This run uses the IHP SG13G2 PDK with a modified .lib file. The gates' delay, capacitance and power values were changed, so the results differ from those of the original IHP SG13G2. The other PDK files (.lef, .gds, wire RC) are unchanged.

[src/rtl/key_search_scheduler.sv]
// key_search_scheduler: hands RC4 keys 0..KEY_MAX in increasing order to NUM_CORES
// decryption cores, pulses each core's reset/new-key lines, collects done/ok verdicts,
// aborts every core on the first good key and flags exhaustion when the space runs out.
// Optional build macro KEY_SEARCH_STATS_EN adds the keys_tried bad-completion counter port.
module key_search_scheduler #(
    parameter int                   NUM_CORES = 4,
    parameter int                   KEY_WIDTH = 24,
    parameter logic [KEY_WIDTH-1:0] KEY_MAX   = 24'h3FFFFF
) (
    input  logic                           clk,
    input  logic                           reset,
    input  logic                           start,
    input  logic [NUM_CORES-1:0]           core_done,
    input  logic [NUM_CORES-1:0]           core_key_ok,
    output logic [NUM_CORES-1:0]           core_reset,
    output logic [NUM_CORES-1:0]           core_key_valid,
    output logic [NUM_CORES*KEY_WIDTH-1:0] core_key,
    output logic                           busy,
    output logic                           found,
    output logic                           exhausted,
    output logic [KEY_WIDTH-1:0]           found_key
`ifdef KEY_SEARCH_STATS_EN
    ,
    output logic [KEY_WIDTH:0]             keys_tried
`endif
);

    typedef enum logic [1:0] {S_IDLE, S_RUN, S_FOUND, S_EXHAUSTED} top_state_t;
    typedef enum logic [1:0] {SLOT_FREE, SLOT_LAUNCH, SLOT_BUSY} slot_state_t;

    top_state_t                          state, state_nxt;
    slot_state_t                         slot_st [NUM_CORES];
    logic [NUM_CORES-1:0][KEY_WIDTH-1:0] slot_key;
    // One bit wider than a key so KEY_MAX = all ones terminates instead of wrapping.
    logic [KEY_WIDTH:0]                  next_key;
    logic                                abort_pulse;
    logic [NUM_CORES-1:0]                key_valid;

    logic [NUM_CORES-1:0] free_vec, launch_vec, good_vec, bad_vec;
    logic                 any_free, all_free, keys_left, abort, restart, launch;
    int                   grant_idx;
    logic [KEY_WIDTH-1:0] win_key;
    logic [KEY_WIDTH:0]   grant_key;

    // Per-slot status decode; done is only meaningful once the slot is BUSY.
    genvar g;
    generate
        for (g = 0; g < NUM_CORES; g++) begin : g_slot
            assign free_vec[g]   = (slot_st[g] == SLOT_FREE);
            assign launch_vec[g] = (slot_st[g] == SLOT_LAUNCH);
            assign good_vec[g]   = (slot_st[g] == SLOT_BUSY) && core_done[g] && core_key_ok[g];
            assign bad_vec[g]    = (slot_st[g] == SLOT_BUSY) && core_done[g] && !core_key_ok[g];
        end
    endgenerate

    assign all_free  = &free_vec;
    assign keys_left = (next_key <= {1'b0, KEY_MAX});
    assign abort     = (state == S_RUN) && (|good_vec);
    assign restart   = start && (state != S_RUN);
    // A restart always grants key 0, whatever the counter held from the last search.
    assign grant_key = restart ? '0 : next_key;

    assign busy           = (state == S_RUN);
    assign core_reset     = {NUM_CORES{abort_pulse}} | launch_vec;
    assign core_key_valid = key_valid;
    assign core_key       = slot_key;

    // Lowest free slot receives the grant; lowest good slot wins a tie.
    always_comb begin
        grant_idx = 0;
        any_free  = 1'b0;
        win_key   = '0;
        for (int i = NUM_CORES - 1; i >= 0; i--) begin
            if (free_vec[i]) begin
                grant_idx = i;
                any_free  = 1'b1;
            end
            if (good_vec[i]) win_key = slot_key[i];
        end
    end

    // Top-level next state and grant decision; a good result beats exhaustion.
    always_comb begin
        state_nxt = state;
        launch    = 1'b0;
        case (state)
            S_RUN: begin
                if (abort)                       state_nxt = S_FOUND;
                else if (!keys_left && all_free) state_nxt = S_EXHAUSTED;
                else                             launch = keys_left && any_free;
            end
            default: begin
                if (start) begin
                    state_nxt = S_RUN;
                    launch    = 1'b1;
                end
            end
        endcase
    end

    // Top-level state register.
    always_ff @(posedge clk) begin
        if (reset) state <= S_IDLE;
        else       state <= state_nxt;
    end

    // Key counter, result flags and per-slot FREE -> LAUNCH -> BUSY sequencing.
    always_ff @(posedge clk) begin
        if (reset) begin
            next_key    <= '0;
            abort_pulse <= 1'b1;
            key_valid   <= '0;
            found       <= 1'b0;
            exhausted   <= 1'b0;
            found_key   <= '0;
            slot_key    <= '0;
            for (int i = 0; i < NUM_CORES; i++) slot_st[i] <= SLOT_FREE;
        end else begin
            abort_pulse <= abort;
            if (launch) next_key <= grant_key + (KEY_WIDTH+1)'(1);
            if (restart) begin
                found     <= 1'b0;
                exhausted <= 1'b0;
            end
            if (abort) begin
                found     <= 1'b1;
                found_key <= win_key;
            end
            if ((state == S_RUN) && (state_nxt == S_EXHAUSTED)) exhausted <= 1'b1;
            for (int i = 0; i < NUM_CORES; i++) begin
                key_valid[i] <= 1'b0;
                case (slot_st[i])
                    SLOT_FREE: begin
                        if (launch && (grant_idx == i)) begin
                            slot_st[i]  <= SLOT_LAUNCH;
                            slot_key[i] <= grant_key[KEY_WIDTH-1:0];
                        end
                    end
                    SLOT_LAUNCH: begin
                        if (abort) begin
                            slot_st[i] <= SLOT_FREE;
                        end else begin
                            slot_st[i]   <= SLOT_BUSY;
                            key_valid[i] <= 1'b1;
                        end
                    end
                    default: begin
                        if (abort || bad_vec[i]) slot_st[i] <= SLOT_FREE;
                    end
                endcase
            end
        end
    end

`ifdef KEY_SEARCH_STATS_EN
    logic [KEY_WIDTH:0] bad_cnt;

    // Number of bad completions landing this cycle.
    always_comb begin
        bad_cnt = '0;
        for (int i = 0; i < NUM_CORES; i++) bad_cnt = bad_cnt + (KEY_WIDTH+1)'(bad_vec[i]);
    end

    // Bad-key completion counter; frozen once the search has ended.
    always_ff @(posedge clk) begin
        if (reset || restart)               keys_tried <= '0;
        else if ((state == S_RUN) && !abort) keys_tried <= keys_tried + bad_cnt;
    end
`endif

endmodule

[config.mk]
export PLATFORM = ihp-sg13g2
export DESIGN_NAME = key_search_scheduler
export DESIGN_NICKNAME = d
export VERILOG_FILES = /design/src/rtl/key_search_scheduler.sv
export SDC_FILE = /design/constraint.sdc
export NUM_CORES = 1
export LEC_CHECK = 0
export CORE_ASPECT_RATIO = 1.75
export CORE_UTILIZATION = 30
export DETAILED_ROUTE_END_ITERATION = 10
export DONT_BUFFER_PORTS = 1
export LIB_FILES = /design/modified/sg13g2_stdcell_typ_1p20V_25C.lib
export PLACE_DENSITY = 0.52
export REMOVE_ABC_BUFFERS = 1
export SLEW_MARGIN = 20
export SYNTH_ARGS = -nofsm -noshare
export SYNTH_HDL_FRONTEND = slang
export SYNTH_SLANG_ARGS = --single-unit
[constraint.sdc]
create_clock -name clk -period 1.3 [get_ports clk]
set_input_delay 0.13 -clock clk [delete_from_list [all_inputs] [get_ports clk]]
set_output_delay 0.13 -clock clk [all_outputs]
set_load 0.02 [all_outputs]
[ihp-sg13g2_excerpts/config.mk]
# From ihp-sg13g2/config.mk (excerpt)
# The design's config.mk overrides what is set with ?=.
export DONT_USE_CELLS += \
sg13g2_lgcp_1 \
sg13g2_sighold \
sg13g2_slgcp_1 \
sg13g2_dfrbp_2
export MIN_ROUTING_LAYER    ?= Metal2
export MAX_ROUTING_LAYER    ?= Metal5
[ihp-sg13g2_excerpts/tech.lef]
# From ihp-sg13g2/lef/sg13g2_tech.lef (excerpt)
LAYER Metal1
  TYPE ROUTING ;
  DIRECTION HORIZONTAL ;
  PITCH 0.42 ;
  WIDTH 0.16 ;
END Metal1
LAYER Metal2
  TYPE ROUTING ;
  DIRECTION VERTICAL ;
  PITCH 0.48 ;
  WIDTH 0.20 ;
END Metal2
LAYER Metal3
  TYPE ROUTING ;
  DIRECTION HORIZONTAL ;
  PITCH 0.42 ;
  WIDTH 0.20 ;
END Metal3
LAYER Metal4
  TYPE ROUTING ;
  DIRECTION VERTICAL ;
  PITCH 0.48 ;
  WIDTH 0.20 ;
END Metal4
LAYER Metal5
  TYPE ROUTING ;
  DIRECTION HORIZONTAL ;
  PITCH 0.42 ;
  WIDTH 0.20 ;
END Metal5
# From ihp-sg13g2/lef/sg13g2_stdcell.lef (excerpt)
SITE CoreSite
  CLASS CORE ;
  SIZE 0.48 BY 3.78 ;
END CoreSite
[ihp-sg13g2_excerpts/setRC.tcl]
# From ihp-sg13g2/setRC.tcl (excerpt)
# Resistance in kohm and capacitance in pF, per um of wire. Final timing uses extracted values instead.
set_layer_rc -layer Metal2 -resistance 2.53519E-03 -capacitance 1.69121E-04
set_layer_rc -layer Metal3 -resistance 1.54329E-03 -capacitance 1.82832E-04
set_layer_rc -layer Metal4 -resistance 6.31424E-04 -capacitance 1.66454E-04
set_layer_rc -layer Metal5 -resistance 6.84051E-04 -capacitance 8.57431E-05
set_wire_rc -signal -resistance 2.07259E-03 -capacitance 1.73072E-04
set_wire_rc -clock -resistance 2.48603E-03 -capacitance 1.44812E-04
[ihp-sg13g2_excerpts/modified/cells.lib]
/* Modified .lib (not the original IHP SG13G2 values) */
/* An excerpt, not the whole library; the values are the modified ones that the flow read. It holds,
   for a selection of cell families, the type with the most instances after synthesis of run 1. It
   also covers part of the worst setup path after layout of run 1. Delay tables are given for some
   arcs of that path, cut to the rows and columns near its slews and loads. Where several tables fit
   an arc's edges, the slowest sets its delay; tables that set no delay on this path are left out.
   The other tables are samples, cut to their first index points. Everything else is left out. */
/* /design/modified/sg13g2_stdcell_typ_1p20V_25C.lib (modified) */
library (sg13g2_stdcell_typ_1p20V_25C) {
  delay_model : table_lookup;
  capacitive_load_unit (1,pf);
  leakage_power_unit : "1pW";
  time_unit : "1ns";
  voltage_unit : "1V";
  nom_voltage : 1.2;
  power_lut_template (POWER_7x7ds1) {
    variable_1 : input_transition_time;
    variable_2 : total_output_net_capacitance;
  }
  lu_table_template (TIMING_DELAY_7x7ds1) {
    variable_1 : input_net_transition;
    variable_2 : total_output_net_capacitance;
  }
  power_lut_template (passive_POWER_7x1ds1) {
    variable_1 : input_transition_time;
  }
  cell (sg13g2_a21oi_1) {
    area : 9.072;
    cell_leakage_power : 117.911;
    pin (Y) {
      direction : "output";
      function : "!((A1*A2)+B1)";
    }
    pin (A1) {
      direction : "input";
      capacitance : 0.00265225;
      rise_capacitance : 0.00262761;
      fall_capacitance : 0.00267689;
    }
    pin (A2) {
      direction : "input";
      capacitance : 0.00268355;
      rise_capacitance : 0.00272432;
      fall_capacitance : 0.00264278;
    }
    pin (B1) {
      direction : "input";
      capacitance : 0.0025329;
      rise_capacitance : 0.00259494;
      fall_capacitance : 0.00247086;
    }
  }
  cell (sg13g2_a22oi_1) {
    area : 10.8486;
    pin (Y) {
      direction : "output";
      function : "!((A1*A2)+(B1*B2))";
      timing () {
        related_pin : "B1";
        timing_sense : negative_unate;
        timing_type : combinational;
        when : "(A1 * !A2)";
        cell_rise (TIMING_DELAY_7x7ds1) {
          index_1 ("0.0186, 0.0966");
          index_2 ("0.001, 0.0234");
          values ( \
            "0.0592927, 0.196856", \
            "0.0910973, 0.234236" \
          );
        }
      }
    }
    pin (A1) {
      direction : "input";
      capacitance : 0.00273118;
      rise_capacitance : 0.0027109;
      fall_capacitance : 0.00275145;
    }
    pin (A2) {
      direction : "input";
      capacitance : 0.00272421;
      rise_capacitance : 0.00276941;
      fall_capacitance : 0.00267901;
    }
    pin (B1) {
      direction : "input";
      capacitance : 0.00267333;
      rise_capacitance : 0.00279404;
      fall_capacitance : 0.00255262;
    }
    pin (B2) {
      direction : "input";
      capacitance : 0.00265354;
      rise_capacitance : 0.00270934;
      fall_capacitance : 0.00259776;
    }
  }
  cell (sg13g2_and2_1) {
    area : 9.072;
    cell_leakage_power : 94.9509;
    pin (X) {
      direction : "output";
      function : "(A*B)";
      timing () {
        related_pin : "A";
        timing_sense : positive_unate;
        timing_type : combinational;
        cell_rise (TIMING_DELAY_7x7ds1) {
          index_1 ("0.0186, 0.0966");
          index_2 ("0.001, 0.0234");
          values ( \
            "0.0609937, 0.124275", \
            "0.0906082, 0.154785" \
          );
        }
      }
    }
    pin (A) {
      direction : "input";
      capacitance : 0.00244086;
      rise_capacitance : 0.0024426;
      fall_capacitance : 0.00243911;
    }
    pin (B) {
      direction : "input";
      capacitance : 0.00243468;
      rise_capacitance : 0.00248592;
      fall_capacitance : 0.00238343;
    }
  }
  cell (sg13g2_buf_1) {
    area : 7.2576;
    cell_leakage_power : 62.8807;
    pin (X) {
      direction : "output";
      function : "A";
    }
    pin (A) {
      direction : "input";
      capacitance : 0.00210495;
      rise_capacitance : 0.00213224;
      fall_capacitance : 0.00207767;
    }
  }
  cell (sg13g2_buf_2) {
    area : 9.072;
    pin (X) {
      direction : "output";
      function : "A";
      timing () {
        related_pin : "A";
        timing_sense : positive_unate;
        timing_type : combinational;
        cell_rise (TIMING_DELAY_7x7ds1) {
          index_1 ("0.0186, 0.0966");
          index_2 ("0.001, 0.0468, 0.078, 0.1296");
          values ( \
            "0.0370051, 0.0832933, 0.112178, 0.159666", \
            "0.0617155, 0.108717, 0.13757, 0.185025" \
          );
        }
      }
    }
    pin (A) {
      direction : "input";
      capacitance : 0.00243591;
      rise_capacitance : 0.00247659;
      fall_capacitance : 0.00239523;
    }
  }
  cell (sg13g2_dfrbpq_1) {
    area : 48.9888;
    cell_leakage_power : 490.095;
    pin (Q) {
      direction : "output";
      function : "IQ";
      timing () {
        related_pin : "CLK";
        timing_sense : non_unate;
        timing_type : rising_edge;
        cell_fall (TIMING_DELAY_7x7ds1) {
          index_1 ("0.0186, 0.0966");
          index_2 ("0.001, 0.0234, 0.039");
          values ( \
            "0.140399, 0.190297, 0.221795", \
            "0.174624, 0.224636, 0.256259" \
          );
        }
      }
    }
    pin (CLK) {
      direction : "input";
      capacitance : 0.00199417;
      rise_capacitance : 0.00213793;
      fall_capacitance : 0.00182645;
      internal_power () {
        rise_power (passive_POWER_7x1ds1) {
          index_1 ("0.0186, 0.0966, 0.174");
          values ( \
            "0.00806416, 0.00778216, 0.00780144" \
          );
        }
      }
    }
    pin (D) {
      direction : "input";
      capacitance : 0.00102213;
      rise_capacitance : 0.00101486;
      fall_capacitance : 0.0010294;
    }
    pin (RESET_B) {
      direction : "input";
      capacitance : 0.0036624;
      rise_capacitance : 0.00366954;
      fall_capacitance : 0.00365643;
    }
    ff (IQ,IQN) {
      clear : "RESET_B'";
      clocked_on : "CLK";
      next_state : "D";
    }
  }
  cell (sg13g2_inv_1) {
    area : 5.4432;
    cell_leakage_power : 51.0326;
    pin (Y) {
      direction : "output";
      function : "!(A)";
      timing () {
        related_pin : "A";
        timing_sense : negative_unate;
        timing_type : combinational;
        cell_rise (TIMING_DELAY_7x7ds1) {
          index_1 ("0.0186, 0.0966, 0.174");
          index_2 ("0.001, 0.0234");
          values ( \
            "0.0189195, 0.0781051", \
            "0.0366467, 0.117189", \
            "0.0455026, 0.148148" \
          );
        }
      }
    }
    pin (A) {
      direction : "input";
      capacitance : 0.00283878;
      rise_capacitance : 0.00289001;
      fall_capacitance : 0.00278755;
    }
  }
  cell (sg13g2_mux2_1) {
    area : 18.144;
    cell_leakage_power : 204.461;
    pin (X) {
      direction : "output";
      function : "(!S*A0)+(S*A1)";
      timing () {
        related_pin : "A0";
        timing_sense : positive_unate;
        timing_type : combinational;
        cell_rise (TIMING_DELAY_7x7ds1) {
          index_1 ("0.0186, 0.0966, 0.174");
          index_2 ("0.001, 0.0234");
          values ( \
            "0.0567666, 0.107509", \
            "0.0822841, 0.133266", \
            "0.0996486, 0.151272" \
          );
        }
      }
    }
    pin (A0) {
      direction : "input";
      capacitance : 0.00239127;
      rise_capacitance : 0.00242779;
      fall_capacitance : 0.00235475;
    }
    pin (A1) {
      direction : "input";
      capacitance : 0.00248076;
      rise_capacitance : 0.00251713;
      fall_capacitance : 0.0024444;
    }
    pin (S) {
      direction : "input";
      capacitance : 0.00434327;
      rise_capacitance : 0.00438307;
      fall_capacitance : 0.00430347;
    }
  }
  cell (sg13g2_nand3_1) {
    area : 9.072;
    cell_leakage_power : 54.0546;
    pin (Y) {
      direction : "output";
      function : "!(A*B*C)";
      internal_power () {
        related_pin : "C";
        rise_power (POWER_7x7ds1) {
          index_1 ("0.0186, 0.0966, 0.174");
          index_2 ("0.001, 0.0234");
          values ( \
            "0.00149016, 0.00149771", \
            "0.00135564, 0.00143011", \
            "0.00139358, 0.00139437" \
          );
        }
      }
    }
    pin (A) {
      direction : "input";
      capacitance : 0.00316775;
      rise_capacitance : 0.00320731;
      fall_capacitance : 0.00312818;
    }
    pin (B) {
      direction : "input";
      capacitance : 0.00331044;
      rise_capacitance : 0.0034264;
      fall_capacitance : 0.00319448;
    }
    pin (C) {
      direction : "input";
      capacitance : 0.00327709;
      rise_capacitance : 0.00341028;
      fall_capacitance : 0.0031439;
    }
  }
  cell (sg13g2_nand4_1) {
    area : 10.8864;
    pin (Y) {
      direction : "output";
      function : "!(A*B*C*D)";
      timing () {
        related_pin : "D";
        timing_sense : negative_unate;
        timing_type : combinational;
        cell_fall (TIMING_DELAY_7x7ds1) {
          index_1 ("0.0186, 0.0966, 0.174");
          index_2 ("0.001, 0.0234, 0.039");
          values ( \
            "0.0895928, 0.281761, 0.414114", \
            "0.117498, 0.313184, 0.445927", \
            "0.13662, 0.338511, 0.471835" \
          );
        }
      }
    }
    pin (A) {
      direction : "input";
      capacitance : 0.00315813;
      rise_capacitance : 0.00319272;
      fall_capacitance : 0.00312354;
    }
    pin (B) {
      direction : "input";
      capacitance : 0.00331137;
      rise_capacitance : 0.00341768;
      fall_capacitance : 0.00320506;
    }
    pin (C) {
      direction : "input";
      capacitance : 0.00333198;
      rise_capacitance : 0.00345226;
      fall_capacitance : 0.00321169;
    }
    pin (D) {
      direction : "input";
      capacitance : 0.00329927;
      rise_capacitance : 0.0034334;
      fall_capacitance : 0.00316516;
    }
  }
  cell (sg13g2_nor2_1) {
    area : 7.2576;
    cell_leakage_power : 43.1202;
    pin (Y) {
      direction : "output";
      function : "!(A+B)";
      timing () {
        related_pin : "A";
        timing_sense : negative_unate;
        timing_type : combinational;
        cell_rise (TIMING_DELAY_7x7ds1) {
          index_1 ("0.174, 0.3294");
          index_2 ("0.001, 0.0234");
          values ( \
            "0.0447268, 0.131782", \
            "0.0536967, 0.159009" \
          );
        }
      }
    }
    pin (A) {
      direction : "input";
      capacitance : 0.00264539;
      rise_capacitance : 0.0026206;
      fall_capacitance : 0.00267019;
    }
    pin (B) {
      direction : "input";
      capacitance : 0.00253958;
      rise_capacitance : 0.00260371;
      fall_capacitance : 0.00247545;
    }
  }
  cell (sg13g2_o21ai_1) {
    area : 9.072;
    cell_leakage_power : 134.238;
    pin (Y) {
      direction : "output";
      function : "!((A1+A2)*B1)";
      timing () {
        related_pin : "A2";
        timing_sense : negative_unate;
        timing_type : combinational;
        cell_fall (TIMING_DELAY_7x7ds1) {
          index_1 ("0.0186, 0.0966");
          index_2 ("0.001, 0.0234, 0.039");
          values ( \
            "0.0294918, 0.100255, 0.148395", \
            "0.0469242, 0.126556, 0.175318" \
          );
        }
      }
      internal_power () {
        related_pin : "B1";
        rise_power (POWER_7x7ds1) {
          index_1 ("0.0186, 0.0966, 0.174");
          index_2 ("0.001, 0.0234");
          values ( \
            "0.00110473, 0.00143974", \
            "0.00100468, 0.00128577", \
            "0.00110141, 0.00119141" \
          );
        }
      }
    }
    pin (A1) {
      direction : "input";
      capacitance : 0.00296696;
      rise_capacitance : 0.00304848;
      fall_capacitance : 0.00288545;
    }
    pin (A2) {
      direction : "input";
      capacitance : 0.00293973;
      rise_capacitance : 0.00310424;
      fall_capacitance : 0.00277522;
    }
    pin (B1) {
      direction : "input";
      capacitance : 0.00282447;
      rise_capacitance : 0.00290367;
      fall_capacitance : 0.00274528;
    }
  }
  cell (sg13g2_or3_1) {
    area : 12.7008;
    cell_leakage_power : 74.373;
    pin (X) {
      direction : "output";
      function : "(A+B+C)";
      timing () {
        related_pin : "A";
        timing_sense : positive_unate;
        timing_type : combinational;
        cell_rise (TIMING_DELAY_7x7ds1) {
          index_1 ("0.0186, 0.0966, 0.174");
          index_2 ("0.001, 0.0234");
          values ( \
            "0.0387338, 0.0793182", \
            "0.0632652, 0.104086", \
            "0.0799434, 0.12142" \
          );
        }
      }
    }
    pin (A) {
      direction : "input";
      capacitance : 0.00264611;
      rise_capacitance : 0.00265691;
      fall_capacitance : 0.00263533;
    }
    pin (B) {
      direction : "input";
      capacitance : 0.00257818;
      rise_capacitance : 0.00261567;
      fall_capacitance : 0.0025407;
    }
    pin (C) {
      direction : "input";
      capacitance : 0.00245114;
      rise_capacitance : 0.00254938;
      fall_capacitance : 0.00235292;
    }
  }
  cell (sg13g2_tiehi) {
    area : 7.2576;
    cell_leakage_power : 39.4849;
    pin (L_HI) {
      direction : "output";
      function : "1";
    }
  }
  cell (sg13g2_xnor2_1) {
    area : 14.5152;
    cell_leakage_power : 171.395;
    pin (Y) {
      direction : "output";
      function : "!(A^B)";
      timing () {
        related_pin : "A";
        timing_sense : non_unate;
        timing_type : combinational;
        cell_rise (TIMING_DELAY_7x7ds1) {
          index_1 ("0.0186, 0.0966");
          index_2 ("0.001, 0.0234");
          values ( \
            "0.0478686, 0.164045", \
            "0.0721053, 0.192353" \
          );
        }
      }
    }
    pin (A) {
      direction : "input";
      capacitance : 0.00522826;
      rise_capacitance : 0.00525913;
      fall_capacitance : 0.0051974;
    }
    pin (B) {
      direction : "input";
      capacitance : 0.00473213;
      rise_capacitance : 0.00475194;
      fall_capacitance : 0.00471232;
    }
  }
}
(results with the modified .lib)
# [Yosys cells after proc, flatten, opt, wreduce, memory -nomap -nowiden]
# Memory sizes are Yosys's and may differ from the RTL's.
# Index checks and enable logic that the tools add are counted.
[word_totals] register_bits=154 latchBits=0 ramBits=8 romBits=0 wordCells=192 memories=1
[op_classes] add_sub_neg=1 mul=0 div_mod_pow=0 magnitude_cmp=1 eq_ne=14 shift=0 muxes=100 bitwise=17 n_reduce_logical=47
[mem_list] memory="slot_st" words=4 width=2 rd=4 rd_ports_with_merged_regs=0 write_ports=4 line_no="32" rtl="slot_state_t slot_st [NUM_CORES];"
[ops] operator="two-way mux 24 bit" count=4
[ops] operator="two-way mux 32 bit" count=3
[ops] operator="two-way mux 1 bit" count=71
[ops] operator="== test 32 x 3 -> 1 bit, second input constant" count=2
[ops] operator="two-way mux 2 bit" count=21
[ops] operator="== test 32 x 2 -> 1 bit, second input constant" count=1
[ops] operator="zero test 32 bit" count=1
[ops] operator="adder 25 x 1 -> 25 bit, second input constant" count=1
[ops] operator="<= comparator 25 x 22 -> 1 bit, second input constant" count=1
[ops] operator="two-way mux 25 bit" count=1
[ops] operator="logical AND 1 bit" count=21
[ops] operator="OR 1 bit" count=16
[ops] operator="== test 2 x 1 -> 1 bit, second input constant" count=5
[ops] operator="== test 2 bit, second input constant" count=5
[ops] operator="zero test 2 bit" count=4
[ops] operator="AND reduction 2 bit" count=4
[ops] operator="OR reduction 2 bit" count=4
[ops] operator="zero test 1 bit" count=5
[ops] operator="logical OR 1 bit" count=4
[ops] operator="OR 4 bit" count=1
[ops] operator="AND reduction 4 bit" count=1
[ops] operator="nonzero test 2 bit" count=2
[ops] operator="OR reduction 4 bit" count=1
[ops] operator="!= test 2 x 1 -> 1 bit, second input constant" count=1

# [Depth between registers and ports, before layout]
# Gate-level depths: netlist of run 1.
# An unclocked memory read counts as a cell.
[depth] depth_word=19 depth_mapped=10 depth_no_buf=6

# [Worst setup path after synthesis of run 1]
# No wires, ideal clock.
[synth_path] path_kind="reg2reg" start="reg next_key[2]" end="reg next_key[21]" t_arrival_ps=909 required_ps=1192 setup_slack_ps=283 path_stages_with_launch=9 synth_period_minus_slack_ps=1017 path_cell_list="dfrbpq_1 > buf_2 > and4_1 > and3_1 > buf_2 > and2_1 > buf_2 > and4_1 > mux2_1"
[synth_between] elab_chain_cells=6 word_cells_on_any_way=9 cone_classes="1 x add/sub; 1 x order compare; 4 x mux; 3 x reduce/logical"
[synth_lines] item="start, declared" line_no="35" rtl="logic [KEY_WIDTH:0] next_key;"
[synth_lines] item="start signal, assigned" line_no="120" rtl="if (launch) next_key <= grant_key + (KEY_WIDTH+1)'(1);"
[synth_lines] item="<= comparator 25 x 22 -> 1 bit" line_no="57" rtl="assign keys_left = (next_key <= {1'b0, KEY_MAX});"
[synth_lines] item="zero test 1 bit" line_no="89" rtl="else if (!keys_left && all_free) state_nxt = S_EXHAUSTED;"
[synth_lines] item="logical AND 1 bit" line_no="89"
[synth_lines] item="two-way mux 1 bit" line_no="89"
[synth_lines] item="two-way mux 1 bit" line_no="88" rtl="if (abort) state_nxt = S_FOUND;"
[synth_lines] item="two-way mux 1 bit" line_no="86" rtl="case (state)"
# Parallel ways exist; a longest one is shown, timed or not.
# A chain may end at the register's enable or synchronous reset.

# [Worst setup path after layout of run 1]
[layout_path] start="reg state[1]" end="reg slot_key, in the netlist core_key[8]"
[layout_between] elab_chain_cells=6 word_cells_on_any_way=9 cone_classes="2 x eq/ne; 3 x mux; 4 x reduce/logical"
[layout_lines] item="start, declared" line_no="31" rtl="top_state_t state, state_nxt;"
[layout_lines] item="start signal, assigned" line_no="104" rtl="else state <= state_nxt;"
[layout_lines] item="== test 2 x 1 -> 1 bit" line_no="58, 86"
[layout_lines] item="logical AND 1 bit" line_no="58" rtl="assign abort = (state == S_RUN) && (|good_vec);"
[layout_lines] item="two-way mux 1 bit" line_no="88"
[layout_lines] item="two-way mux 1 bit" line_no="86"
[layout_lines] item="logical AND 1 bit" line_no="134" rtl="if (launch && (grant_idx == i)) begin"
[layout_lines] item="AND reduction 2 bit (no source line)"
[layout_lines] item="end signal, assigned by index" line_no="136" rtl="slot_key[i] <= grant_key[KEY_WIDTH-1:0];"
[layout_lines] item="end, declared" line_no="33" rtl="logic [NUM_CORES-1:0][KEY_WIDTH-1:0] slot_key;"
# Parallel ways exist; a longest one is shown, timed or not.

# [Use of the excerpt's cells after synthesis of run 1]
[synth_cells_by_type] cell_type="dfrbpq_1" count=162 area_um2=7936.2
[synth_cells_by_type] cell_type="o21ai_1" count=120 area_um2=1088.6
[synth_cells_by_type] cell_type="nand3_1" count=116 area_um2=1052.4
[synth_cells_by_type] cell_type="inv_1" count=100 area_um2=544.3
[synth_cells_by_type] cell_type="buf_1" count=65 area_um2=471.7
[synth_cells_by_type] cell_type="a21oi_1" count=42 area_um2=381.0
[synth_cells_by_type] cell_type="nor2_1" count=39 area_um2=283.0
[synth_cells_by_type] cell_type="and2_1" count=27 area_um2=244.9
[synth_cells_by_type] cell_type="buf_2" count=27 area_um2=244.9
[synth_cells_by_type] cell_type="nand4_1" count=24 area_um2=261.3
[synth_cells_by_type] cell_type="mux2_1" count=17 area_um2=308.4
[synth_cells_by_type] cell_type="a22oi_1" count=5 area_um2=54.2
[synth_cells_by_type] cell_type="or3_1" count=3 area_um2=38.1
[synth_cells_by_type] cell_type="xnor2_1" count=1 area_um2=14.5
[synth_cells_by_type] cell_type="tiehi" count=1 area_um2=7.3
[synth_cells_by_type] cell_type="types not in the excerpt (16)" count=146 area_um2=1732.8
[synth_cells_by_type] cell_type="total" count=895 area_um2=14663.8

# [Slew, load and delay along the final worst setup path of run 1]
# Loads are pin plus wire capacitance. Wire resistance can move a delay away from a plain table lookup.
[layout_launch] path_kind="reg2reg" launch_clk_at_ns=0.1738
[layout_arcs] cell_type="dfrbpq_1" arc="CLK to Q" edge_in_out="rise to fall" wire_delay_in_ns=0.0000 input_slew_ns=0.0128 output_load_pF=0.0098 arc_delay_ns=0.1574
[layout_arcs] cell_type="nand2b_1" arc="A_N to Y" edge_in_out="fall to fall" wire_delay_in_ns=0.0001 input_slew_ns=0.0352 output_load_pF=0.0305 arc_delay_ns=0.2101
[layout_arcs] cell_type="nor2_1" arc="A to Y" edge_in_out="fall to rise" wire_delay_in_ns=0.0003 input_slew_ns=0.1962 output_load_pF=0.0074 arc_delay_ns=0.0714
[layout_arcs] cell_type="nand4_1" arc="D to Y" edge_in_out="rise to fall" wire_delay_in_ns=0.0000 input_slew_ns=0.0535 output_load_pF=0.0031 arc_delay_ns=0.1204
[layout_arcs] cell_type="buf_1" arc="A to X" edge_in_out="fall to fall" wire_delay_in_ns=0.0000 input_slew_ns=0.0869 output_load_pF=0.0405 arc_delay_ns=0.1158
[layout_arcs] cell_type="a22oi_1" arc="B1 to Y" edge_in_out="fall to rise" wire_delay_in_ns=0.0006 input_slew_ns=0.0861 output_load_pF=0.0070 arc_delay_ns=0.1247
[layout_arcs] cell_type="buf_1" arc="A to X" edge_in_out="rise to rise" wire_delay_in_ns=0.0001 input_slew_ns=0.1066 output_load_pF=0.0293 arc_delay_ns=0.1107
[layout_arcs] cell_type="buf_2" arc="A to X" edge_in_out="rise to rise" wire_delay_in_ns=0.0008 input_slew_ns=0.0828 output_load_pF=0.0553 arc_delay_ns=0.1107
[layout_arcs] cell_type="o21ai_1" arc="A2 to Y" edge_in_out="rise to fall" wire_delay_in_ns=0.0016 input_slew_ns=0.0789 output_load_pF=0.0031 arc_delay_ns=0.0504
[layout_path_end] t_arrival_ns=1.2490 required_ns=1.3652 setup_slack_ns=0.1162

(results with the modified .lib)
==> metrics.md, run 1 <==
| Metric | Value |
|---|---|
| Status | finished with violations |
| Failing checks | fanout limit |
| PD cells | 668 nW/um^2 |
| Worst skew pair latency | ~0.18 ns |
| Avg Inst Size Synth | 16.4 um^2 |
| Top post-synthesis cells by area | dfrbpq_1 (54%), o21ai_1 (7.4%), nand3_1 (7.2%) |
| Core Rows | 77 |
| Max-Cap Viols | 0 |
| CP startpoint | state[1] |
| NetSw | 2.24 mW |
| Largest net degree at the start of global routing | 39 |
| P&R area growth vs syn | 24.4% |
| Share of layout cells above drive strength 1 | between 7 and 8% |
| Die W | roughly 200 um |
| Height of the die | 327 um |
| Flops & latches, synth | 162 |
| Largest stage delay, worst path | 0.21 ns |
| R2R depth | 8 |
| Largest family of logic cells by synthesized area | simple AND/OR/NAND/NOR gates |
| Antenna violation net count after detailed routing | 0 |
| Clk sinks | ~160 |
| Final hold slack | about 0.029 ns |
| Post-cts sizing count | 0 |
| Avg Vias per Cell | a little under 6 |
| Critical Path, Cell by Cell | nand2b_1, nor2_1, nand4_1, buf_1, a22oi_1, buf_1, buf_2, o21ai_1 |
| Fin nets | approximately 1.1k |
| Cell Int Power | ~9.9 mW |
| Leakage | ~1400 nW |
| Final Util | between 30% and 40% |
| Root buf cell | buf_16 |
| Global route overflow | 0 |
| PortBufs | 0 |
| Initial Utilization | 30.2% |
| Worst r2r src | state[1] |
| Sw Ratio | 18.4% |
| Overall power | approximately 12 mW |
| Top_reg_cell synth | dfrbpq_1 |
| Inserted Diodes | 0 |
| Total GRT Usage | approximately 7.3% |
| Num CTS Buffers | slightly below 50 |
| Post-Route WL | between 30000 and 40000 um |
| Die area | roughly 66000 um^2 |
| Slowest cell on crit path | nand2b_1 |
| Residual DRC | 0 |
| Placement Setup Slack | around 0.11 ns |
| Routability cong. | between 0.4 and 0.5 |
| Fmax | 0.845 GHz |
| Fin crit period | about 1.2 ns |
| Worst slew pin tran | between 0.3 and 0.4 ns |
| CTS Buffer Depth | 3 |
| Synth top area share | approximately 54% |
| WL/cell | 31.8 um |
| Critical Path Sink | core_key[8] |
| Mapped Area | 14700 um^2 |
| Pins over their fanout limit | 1 |
| Setup-failing EPs final | 0 |
| Post-synth top area cell | dfrbpq_1 |
| Min-Delay Path Class | primary input to flop |
| CTS tree | done |
| Period utilisation layout | 91.1% |
| Clk pwr share | 54.2% |
| Crit-path max FO | 8 |
| Initial antenna violation count | 0 |
| Tapcell count | 0 |
| Share of total power in sequential cells | about two fifths |
| Setup ws final | 0.116 ns |
| Compound-Gate Fraction of Synth Area | 15.0% |
| Sum Neg Setup Slack | 0 ns |
| CTS clk-pin slew, worst paths | roughly 0.01 ns |
| Multiplexer share of the synthesized area | 2.10% |
| Xor and xnor area share after synthesis | less than 1% |
| VDD IR max | around 17 mV |
| Comb pwr share | roughly 4.7% |
| RSZ-0062 raised after global routing | false |
| Cell repeated most along the worst path | buf_1 |
| Post-DP HPWL | roughly 28000 um |
| Core ar. | 48500 um^2 |
| Reg2Reg Capture Point | core_key[8] |
| Syn. warnings | 1 |
| Vias in the first global route | 6737 |
| Worst Setup End Kind | flop |
| Max-slew headroom | 85.9% |
| Initial DRC count | ~340 |
| Max Slew Vio Count | 0 |
| Most frequent cells in the layout | dfrbpq_1 (162), tiehi (162), o21ai_1 (120), nand3_1 (116), inv_1 (100) |
| Worst Setup Start Kind | flop |
| Simple-gate area share of the yosys netlist | between 10% and 20% |
| Arr. time, crit path | ~1.3 ns |
| Worst Skew | between 0.007 and 0.008 ns |
| First-pass GRT wire length | roughly 53000 um |
| Share of the yosys chip area belonging to registers | approximately 54% |
| WS Path Type | flop to flop |
| Setup slack, reg-to-reg | 0.12 ns |
| Final hold violation count | 0 |
| I/O pins | 142 |
| Req. time, crit path | roughly 1.4 ns |
| Gate count after technology mapping | roughly 900 |
| DR vias | 6671 |
| Drt pass-1 iters | 4 |
| Synth cell types | 31 |
| H-Tree Depth | 5 |
## cell type report
class,count,area [um^2]
Clock buffer,51,2240
Fill cell,3105,30200
Inverter,100,544
Multi-Input combinational cell,531,5270
Sequential cell,162,7940
Tie cell,162,1180
Timing Repair Buffer,126,1080
## state kept, by name (all words and copies together) (netlist names)
signal and count:
abort_pulse 1, exhausted 1, next_key 25, state 2
core_key_valid 4, slot_st 8, core_key 96, found 1
found_key 24
## stage by stage
step / cell area, um^2 / instances
floorplan: 14900 / 955
global placement: 16000 / 1079
detailed placement: 16000 / 1079
CTS: 18200 / 1130
global route: 18200 / 1132
finish: 18200 / 1132
## worst min-delay path by stage
stage	depth (start not counted)	from	end	slack, ns
detailed placement	1	next_key[23]	next_key[23]	0.24
global placement	1	next_key[24]	next_key[24]	0.24
global route	1	reset	next_key[0]	0.06
CTS	1	reset	next_key[0]	0.05
floorplan	1	reset	exhausted	0.18
finish	1	reset	next_key[0]	0.03
## Yosys cell counts, types with 2 or more instances
cell / number
dfrbpq_1: 162
o21ai_1: 120
nand3_1: 116
inv_1: 100
buf_1: 65
a21oi_1: 42
nor2_1: 39
nand2b_1: 38
and2_1: 27
buf_2: 27
a21o_1: 25
a221oi_1: 24
nand4_1: 24
mux2_1: 17
nand2_1: 13
and3_1: 9
and4_1: 8
buf_8: 7
nor2b_1: 7
a22oi_1: 5
nor3_1: 3
nor4_1: 3
or2_1: 3
or3_1: 3
buf_4: 2
## per-layer routing
metal	vias up	GRT usage [%]	wire length, um
Metal3	132	10.6	14800
Metal2	3056	19.7	20200
Metal4	0	0.155	1000
Metal1	3483	-	-
Metal5	-	0	0
## power groups by stage
stage	logic (mW)	clock network [mW]	registers [mW]
floorplan	0.280	0	5.02
global placement	0.566	0	5.02
detailed placement	0.570	0	5.02
CTS	0.572	6.68	5.00
global route	0.644	6.91	5.00
finish	0.571	6.60	5.00
## logic make-up (layout without fill, tap and decap cells)
kind of cell	Yosys count	after routing
buf+inv	201	277
simple gates	296	296
compound gates	217	217
mux	17	17
xor+xnor	1	1
other cells	1	162
flops	162	162
## critical path: cells and delay by family (launching register included)
family	cells	cell delay, ns
compound gates	2	0.17
buf+inv	3	0.34
flops	1	0.16
simple gates	3	0.40
## timing repair
action / 4_1_cts / 5_1_grt
hold endpoints to repair: 0 / 0
setup endpoints to repair: 0 / 9
setup buffers: 0 / 2
hold buffers: 0 / 0
(Power assumes the default switching activity.)
==> run 2, diff against run 1 <==
--- a/config.mk
+++ b/config.mk
@@ -5,12 +5,13 @@
 export SDC_FILE = /design/constraint.sdc
 export NUM_CORES = 1
 export LEC_CHECK = 0
+export CAP_MARGIN = 0
 export CORE_ASPECT_RATIO = 1.75
-export CORE_UTILIZATION = 30
+export CORE_UTILIZATION = 43
 export DETAILED_ROUTE_END_ITERATION = 10
 export DONT_BUFFER_PORTS = 1
 export LIB_FILES = /design/modified/sg13g2_stdcell_typ_1p20V_25C.lib
-export PLACE_DENSITY = 0.52
+export PLACE_DENSITY = 0.67
 export REMOVE_ABC_BUFFERS = 1
 export SLEW_MARGIN = 20
 export SYNTH_ARGS = -nofsm -noshare
(results with the modified .lib)
==> run 2 against run 1 <==
- the flow finishes with violations (hold timing, fanout limit)
- die area fell by 26%
- clock skew rose by 0.0030 ns
- sequential power barely moved
- fmax rose by 0.16%
- critical path depth fell by 1
- non-clock buffer count fell by 8
- worst setup slack improved by 0.0019 ns
- clock-buffer cell count did not move
- via count rose by 0.75%
- final area fell by 3.9%
==> metrics.md, run 2 (synthesis results as in run 1) <==
| Metric | Value |
|---|---|
| Status | finished with violations |
| Failing checks | hold timing, fanout limit |
| Max reg flops | 96 (unchanged) |
| Residual DRC | 0 (unchanged) |
| Share of layout cells above drive strength 1 | 7.92% (+0.14 points) |
| Vias in the first global route | 6601 (-2.0%) |
| Initial Utilization | 43.5% (+13 points) |
| Max-slew headroom | 90.7% (+4.8 points) |
| Height of the die | 279 um (-15%) |
| Crit-path max FO | 8 (unchanged) |
| Final hold violation count | 1 (+1) |
| VDD IR max | 7.51 mV (-55%) |
| Post-Route WL | 34400 um (-4.5%) |
| Final hold slack | -0.0159 ns (-0.0449 ns) |
| Core Rows | 64 (-17%) |
| Placed insts | 1071 (-0.74%) |
| Metal4 Use GR | 0.0842% (-0.070 points) |
| Worst Setup Start Kind | flop |
| Core ar. | 33700 um^2 (-31%) |
| Req. time, crit path | 1.40 ns (+0.03 ns) |
| Pins over their fanout limit | 1 (unchanged) |
| Global route hottest layer | Metal2 |
| Die W | 175 um (-14%) |
| Non-filler instance count after layout | 1124 (-0.71%) |
| Setup-failing EPs final | 0 (unchanged) |
| PD cells | 587 nW/um^2 (-12%) |
| Worst Skew | 0.0106 ns (+0.00305 ns) |
| Grt Metal2 use | 26.2% (+6.6 points) |
| WS Path Type | flop to flop |
| Period utilisation layout | 90.9% (-0.15 points) |
| PortBufs | 0 (unchanged) |
| Worst Setup End Kind | flop |
| I/O pins | 142 (unchanged) |
| Avg Vias per Cell | 5.98 (+1.5%) |
| CTS Buffer Depth | 3 (unchanged) |
| Fin nets | 1135 (-0.70%) |
| CTS clk-pin slew, worst paths | 0.02 ns (about the same) |
| Overall power | 10.3 mW (-16%) |
| Initial DRC count | 473 (+38%) |
| Placement Setup Slack | 0.113 ns (+0.00694 ns) |
| Max Slew Vio Count | 0 (unchanged) |
| CTS tree | done |
| Fmax | 0.846 GHz (+0.16%) |
| Inserted Diodes | 0 (unchanged) |
| Total GRT Usage | 9.47% (+2.1 points) |
| Global route overflow | 0 (unchanged) |
| Max-Cap Viols | 0 (unchanged) |
| Number of fillers in the final layout | 1943 (-37%) |
| Setup ws final | 0.118 ns (+0.00194 ns) |
| Antenna violation net count after detailed routing | 0 (unchanged) |
| H-Tree Depth | 5 (unchanged) |
| Arr. time, crit path | 1.29 ns (+0.04 ns) |
| Initial antenna violation count | 0 (unchanged) |
| Routability cong. | 0.488 (-0.67%) |
| WL/cell | 30.6 um (-3.8%) |
| RSZ-0062 raised after global routing | false |
| Sum Neg Setup Slack | 0 ns (unchanged) |
| Tapcell count | 0 (unchanged) |
| Final instance area | 17500 um^2 (-3.9%) |
| Num CTS Buffers | 49 (unchanged) |
| Worst skew pair latency | 0.22 ns (+0.04 ns) |
| Post-DP Area | 16000 um^2 (about the same) |
| Drt pass-1 iters | 5 (+1) |
| Min-Delay Path Class | primary input to flop |
| First-pass GRT wire length | 50600 um (-4.2%) |
| Worst slew pin tran | 0.234 ns (-0.120 ns) |
| Most frequent cells in the layout | dfrbpq_1 (162), tiehi (162), o21ai_1 (120), nand3_1 (116), inv_1 (100) |
| Leakage | 767 nW (-44%) |
| P&R area growth vs syn | 19.5% |
| Die area | 48800 um^2 (-26%) |
| Root buf cell | buf_8 |
| Largest net degree at the start of global routing | 39 (unchanged) |
| Post-DP HPWL | 26100 um (-6.7%) |
| Fin crit period | 1.18 ns (-0.00194 ns) |
| Metal3 track demand over resource | 13.2% (+2.6 points) |
| DR vias | 6721 (+0.75%) |
| Clk sinks | 162 (unchanged) |
## run 2: what timing repair did
action,in CTS,in global routing
gates resized for setup,0,0
hold endpoints to repair,1,0
setup buffers,0,1
hold buffers,1,0
endpoints found under the setup margin,0,22
## run 2: worst paths after layout
check	start	to	slack (ns)	depth (start not counted)
worst max-delay path	slot_st[3][1]	found_key[5]	0.12	7
worst min-delay path	reset	exhausted	-0.02	1
worst max register to register	slot_st[3][1]	found_key[5]	0.12	7
worst min register to register	next_key[24]	next_key[24]	0.24	1
## run 2: critical path: stages (launching register included)
cell      delay, ns
dfrbpq_1       0.19
nor2b_1        0.06
a22oi_1        0.16
a21o_1         0.31
buf_4          0.13
buf_8          0.06
nand3_1        0.10
o21ai_1        0.05
## run 2: area by class of cell
type | instances | area [um^2] | area share (%)
tie | 162 | 1180 | 6.71
sequential | 162 | 7940 | 45.3
inverter | 100 | 544 | 3.11
multi-input combinational | 531 | 5270 | 30.1
timing repair buffer | 118 | 1080 | 6.14
clock buffer | 51 | 1520 | 8.67
## run 2: through the flow
stage	hold WS [ns]	utilization [%]
floorplan	0.179	-
global placement	0.239	47.4
detailed placement	0.241	47.4
CTS	0.0153	52.0
global route	0.0438	52.0
finish	-0.0159	52.0
## run 2: layer usage
layer / share of wire (%) / wire length [um]
Metal2: 56 / 19400
Metal3: 40 / 13900
Metal4: 3.2 / 1110
Metal5: 0 / 0
## run 2: report_power, final
group          switching (mW)  total (mW)  internal [mW]
clock network            1.49        4.70           3.21
registers              0.0234        5.00           4.97
logic                   0.441       0.588          0.147
==> run 3, diff against run 2 <==
--- a/config.mk
+++ b/config.mk
@@ -11,7 +11,7 @@
 export DETAILED_ROUTE_END_ITERATION = 10
 export DONT_BUFFER_PORTS = 1
 export LIB_FILES = /design/modified/sg13g2_stdcell_typ_1p20V_25C.lib
-export PLACE_DENSITY = 0.67
+export PLACE_DENSITY_LB_ADDON = 0.15
 export REMOVE_ABC_BUFFERS = 1
 export SLEW_MARGIN = 20
 export SYNTH_ARGS = -nofsm -noshare
(results with the modified .lib)
==> run 3 against run 2 <==
- combinational power is 2% higher
- largest cell class unchanged
- non-clock buffer count grew 20
- the run still ends with hold timing, fanout limit unresolved
- total power is 0.25% higher
- critical path type unchanged
- fmax up 2.0%
- hold slack got worse by 0.0061 ns
==> metrics.md, run 3 (synthesis results as in run 1) <==
| Metric | Value |
|---|---|
| Antenna violation net count after detailed routing | 0 (unchanged) |
| CTS Buffer Depth | 3 (unchanged) |
| Reg2Reg Capture Point | core_key[57] |
| Worst r2r src | slot_st[0][0] |
| Failing checks | hold timing, fanout limit |
| Routability cong. | 0.487 (-0.18%) |
| Period utilisation layout | 89.1% (-1.8 points) |
| Vias in the first global route | 6806 (+3.1%) |
| Setup ws final | 0.141 ns (+0.0231 ns) |
| Die area | 48800 um^2 (unchanged) |
| Fin nets | 1155 (+1.8%) |
| Status | finished with violations |
| I/O pins | 142 (unchanged) |
| Final instance area | 17600 um^2 (+0.54%) |
| Drt pass-1 iters | 5 (unchanged) |
| Max-slew headroom | 85.3% (-5.4 points) |
| Post-DP HPWL | 26800 um (+2.9%) |
| WL/cell | 30.7 um (+0.35%) |
| Fmax | 0.863 GHz (+2.0%) |
| Placed insts | 1092 (+2.0%) |
| Startpoint of the worst hold path | reset |
| Share of layout cells above drive strength 1 | 8.13% (+0.21 points) |
| Cell Int Power | 8.33 mW (about the same) |
| Max reg flops | 96 (unchanged) |
| WS Path Type | flop to flop |
| Min-Delay Path Class | primary input to flop |
| CTS tree | done |
| Tapcell count | 0 (unchanged) |
| Most frequent cells in the layout | dfrbpq_1 (162), tiehi (162), o21ai_1 (120), nand3_1 (116) |
| Root buf cell | buf_8 |
| PD cells | 585 nW/um^2 (-0.28%) |
| Leakage | 757 nW (-1.2%) |
| Final hold slack | -0.0219 ns (-0.00609 ns) |
| Max Slew Vio Count | 0 (unchanged) |
| Clk pwr share | 45.8% (about the same) |
| Fin crit period | 1.16 ns (-0.0231 ns) |
| VDD IR max | 11.5 mV (+53%) |
| Pins over their fanout limit | 1 (unchanged) |
| Clk sinks | 162 (unchanged) |
| Avg Vias per Cell | 6.04 (+1.0%) |
| Non-filler instance count after layout | 1144 (+1.8%) |
| Worst slew pin tran | 0.369 ns (+0.135 ns) |
| NetSw | 1.98 mW (+1.4%) |
| Final Util | 52.3% (+0.28 points) |
| Post-Route WL | 35100 um (+2.1%) |
| Core Rows | 64 (unchanged) |
| Sw Ratio | 19.2% (+0.22 points) |
| R2R depth | 8 (+1) |
| Overall power | 10.3 mW (+0.25%) |
| Setup slack, reg-to-reg | 0.14 ns (+0.02 ns) |
| First-pass GRT wire length | 52500 um (+3.7%) |
| Setup-failing EPs final | 0 (unchanged) |
| PortBufs | 0 (unchanged) |
| Hold depth | 1 (unchanged) |
| Sum Neg Setup Slack | 0 ns (unchanged) |
| Core ar. | 33700 um^2 (unchanged) |
| Inserted Diodes | 0 (unchanged) |
| Global route overflow | 0 (unchanged) |
| Placement Setup Slack | 0.110 ns (-0.00315 ns) |
| Largest net degree at the start of global routing | 39 (unchanged) |
| Initial DRC count | 431 (-8.9%) |
| Worst Skew | 0.00832 ns (-0.00231 ns) |
| Worst Setup Start Kind | flop |
| Worst Setup End Kind | flop |
| Final hold violation count | 1 (unchanged) |
| Die W | 175 um (unchanged) |
| H-Tree Depth | 5 (unchanged) |
| Req. time, crit path | 1.41 ns (about the same) |
| Initial Utilization | 43.5% (unchanged) |
| Height of the die | 279 um (unchanged) |
| RSZ-0062 raised after global routing | false |
| P&R area growth vs syn | 20.1% |
| Share of total power in sequential cells | 48.4% (-0.2 points) |
| Post-DP Area | 16100 um^2 (+0.58%) |
| CTS clk-pin slew, worst paths | 0.02 ns (about the same) |
| Residual DRC | 0 (unchanged) |
| Worst skew pair latency | 0.23 ns (about the same) |
| Max-Cap Viols | 0 (unchanged) |
| WHS Endpoint | exhausted |
| Comb pwr share | 5.8% (about the same) |
| Num CTS Buffers | 49 (unchanged) |
| DR vias | 6912 (+2.8%) |
| Crit-path max FO | 8 (unchanged) |
| Arr. time, crit path | 1.27 ns (-0.02 ns) |
| Initial antenna violation count | 0 (unchanged) |
| Setup fix buffers added after clock tree synthesis | 0 (unchanged) |
| Total GRT Usage | 9.88% (+0.41 points) |
run 3: power groups by stage:
| stage | Sequential (mW) | Combinational, mW | Clock [mW] |
|---|---|---|---|
| floorplan | 5.02 | 0.280 | 0 |
| global placement | 5.02 | 0.588 | 0 |
| detailed placement | 5.02 | 0.587 | 0 |
| CTS | 4.99 | 0.592 | 4.78 |
| global route | 4.99 | 0.670 | 5.00 |
| finish | 4.99 | 0.599 | 4.72 |
run 3: worst max path at each step:
| stage | start | to | slack [ns] |
|---|---|---|---|
| after floorplan | state[1] | core_key[79] | -0.50 |
| after global placement | state[1] | next_key[21] | 0.15 |
| after detailed placement | state[1] | core_key[63] | 0.11 |
| after CTS | state[1] | core_key[63] | 0.09 |
| after global routing | slot_st[0][0] | core_key[57] | 0.02 |
| final | slot_st[0][0] | core_key[57] | 0.14 |
run 3: worst max-delay path, stage by stage, from the launching register on:
cell and delay (ns):
dfrbpq_1 0.21, nor2b_2 0.03, a22oi_1 0.16, nand4_1 0.15, buf_1 0.11, a22oi_1 0.13, buf_2 0.12, buf_2 0.10
o21ai_1 0.05
run 3: layer usage:
metal / track usage (%) / routed length (um) / up-vias / share of wire [%]
Metal1: - / - / 3521 / -
Metal2: 27.0 / 19100 / 3182 / 54
Metal3: 14.0 / 14500 / 207 / 41
Metal4: 0.0468 / 1460 / 2 / 4.2
Metal5: 0 / 4 / - / 0.011
run 3: area by class of cell:
cell class	count	area, um^2
Clock buffer	51	1520
Fill cell	1990	16100
Sequential cell	162	7940
Timing Repair Buffer	138	1160
Multi-Input combinational cell	531	5280
Tie cell	162	1180
Inverter	100	544
run 3: what timing repair did:
item                                    in CTS  in global routing
gates resized for setup                      0                  2
endpoints found under the setup margin       0                 22
hold buffers                                 1                  0
hold endpoints to repair                     1                  0
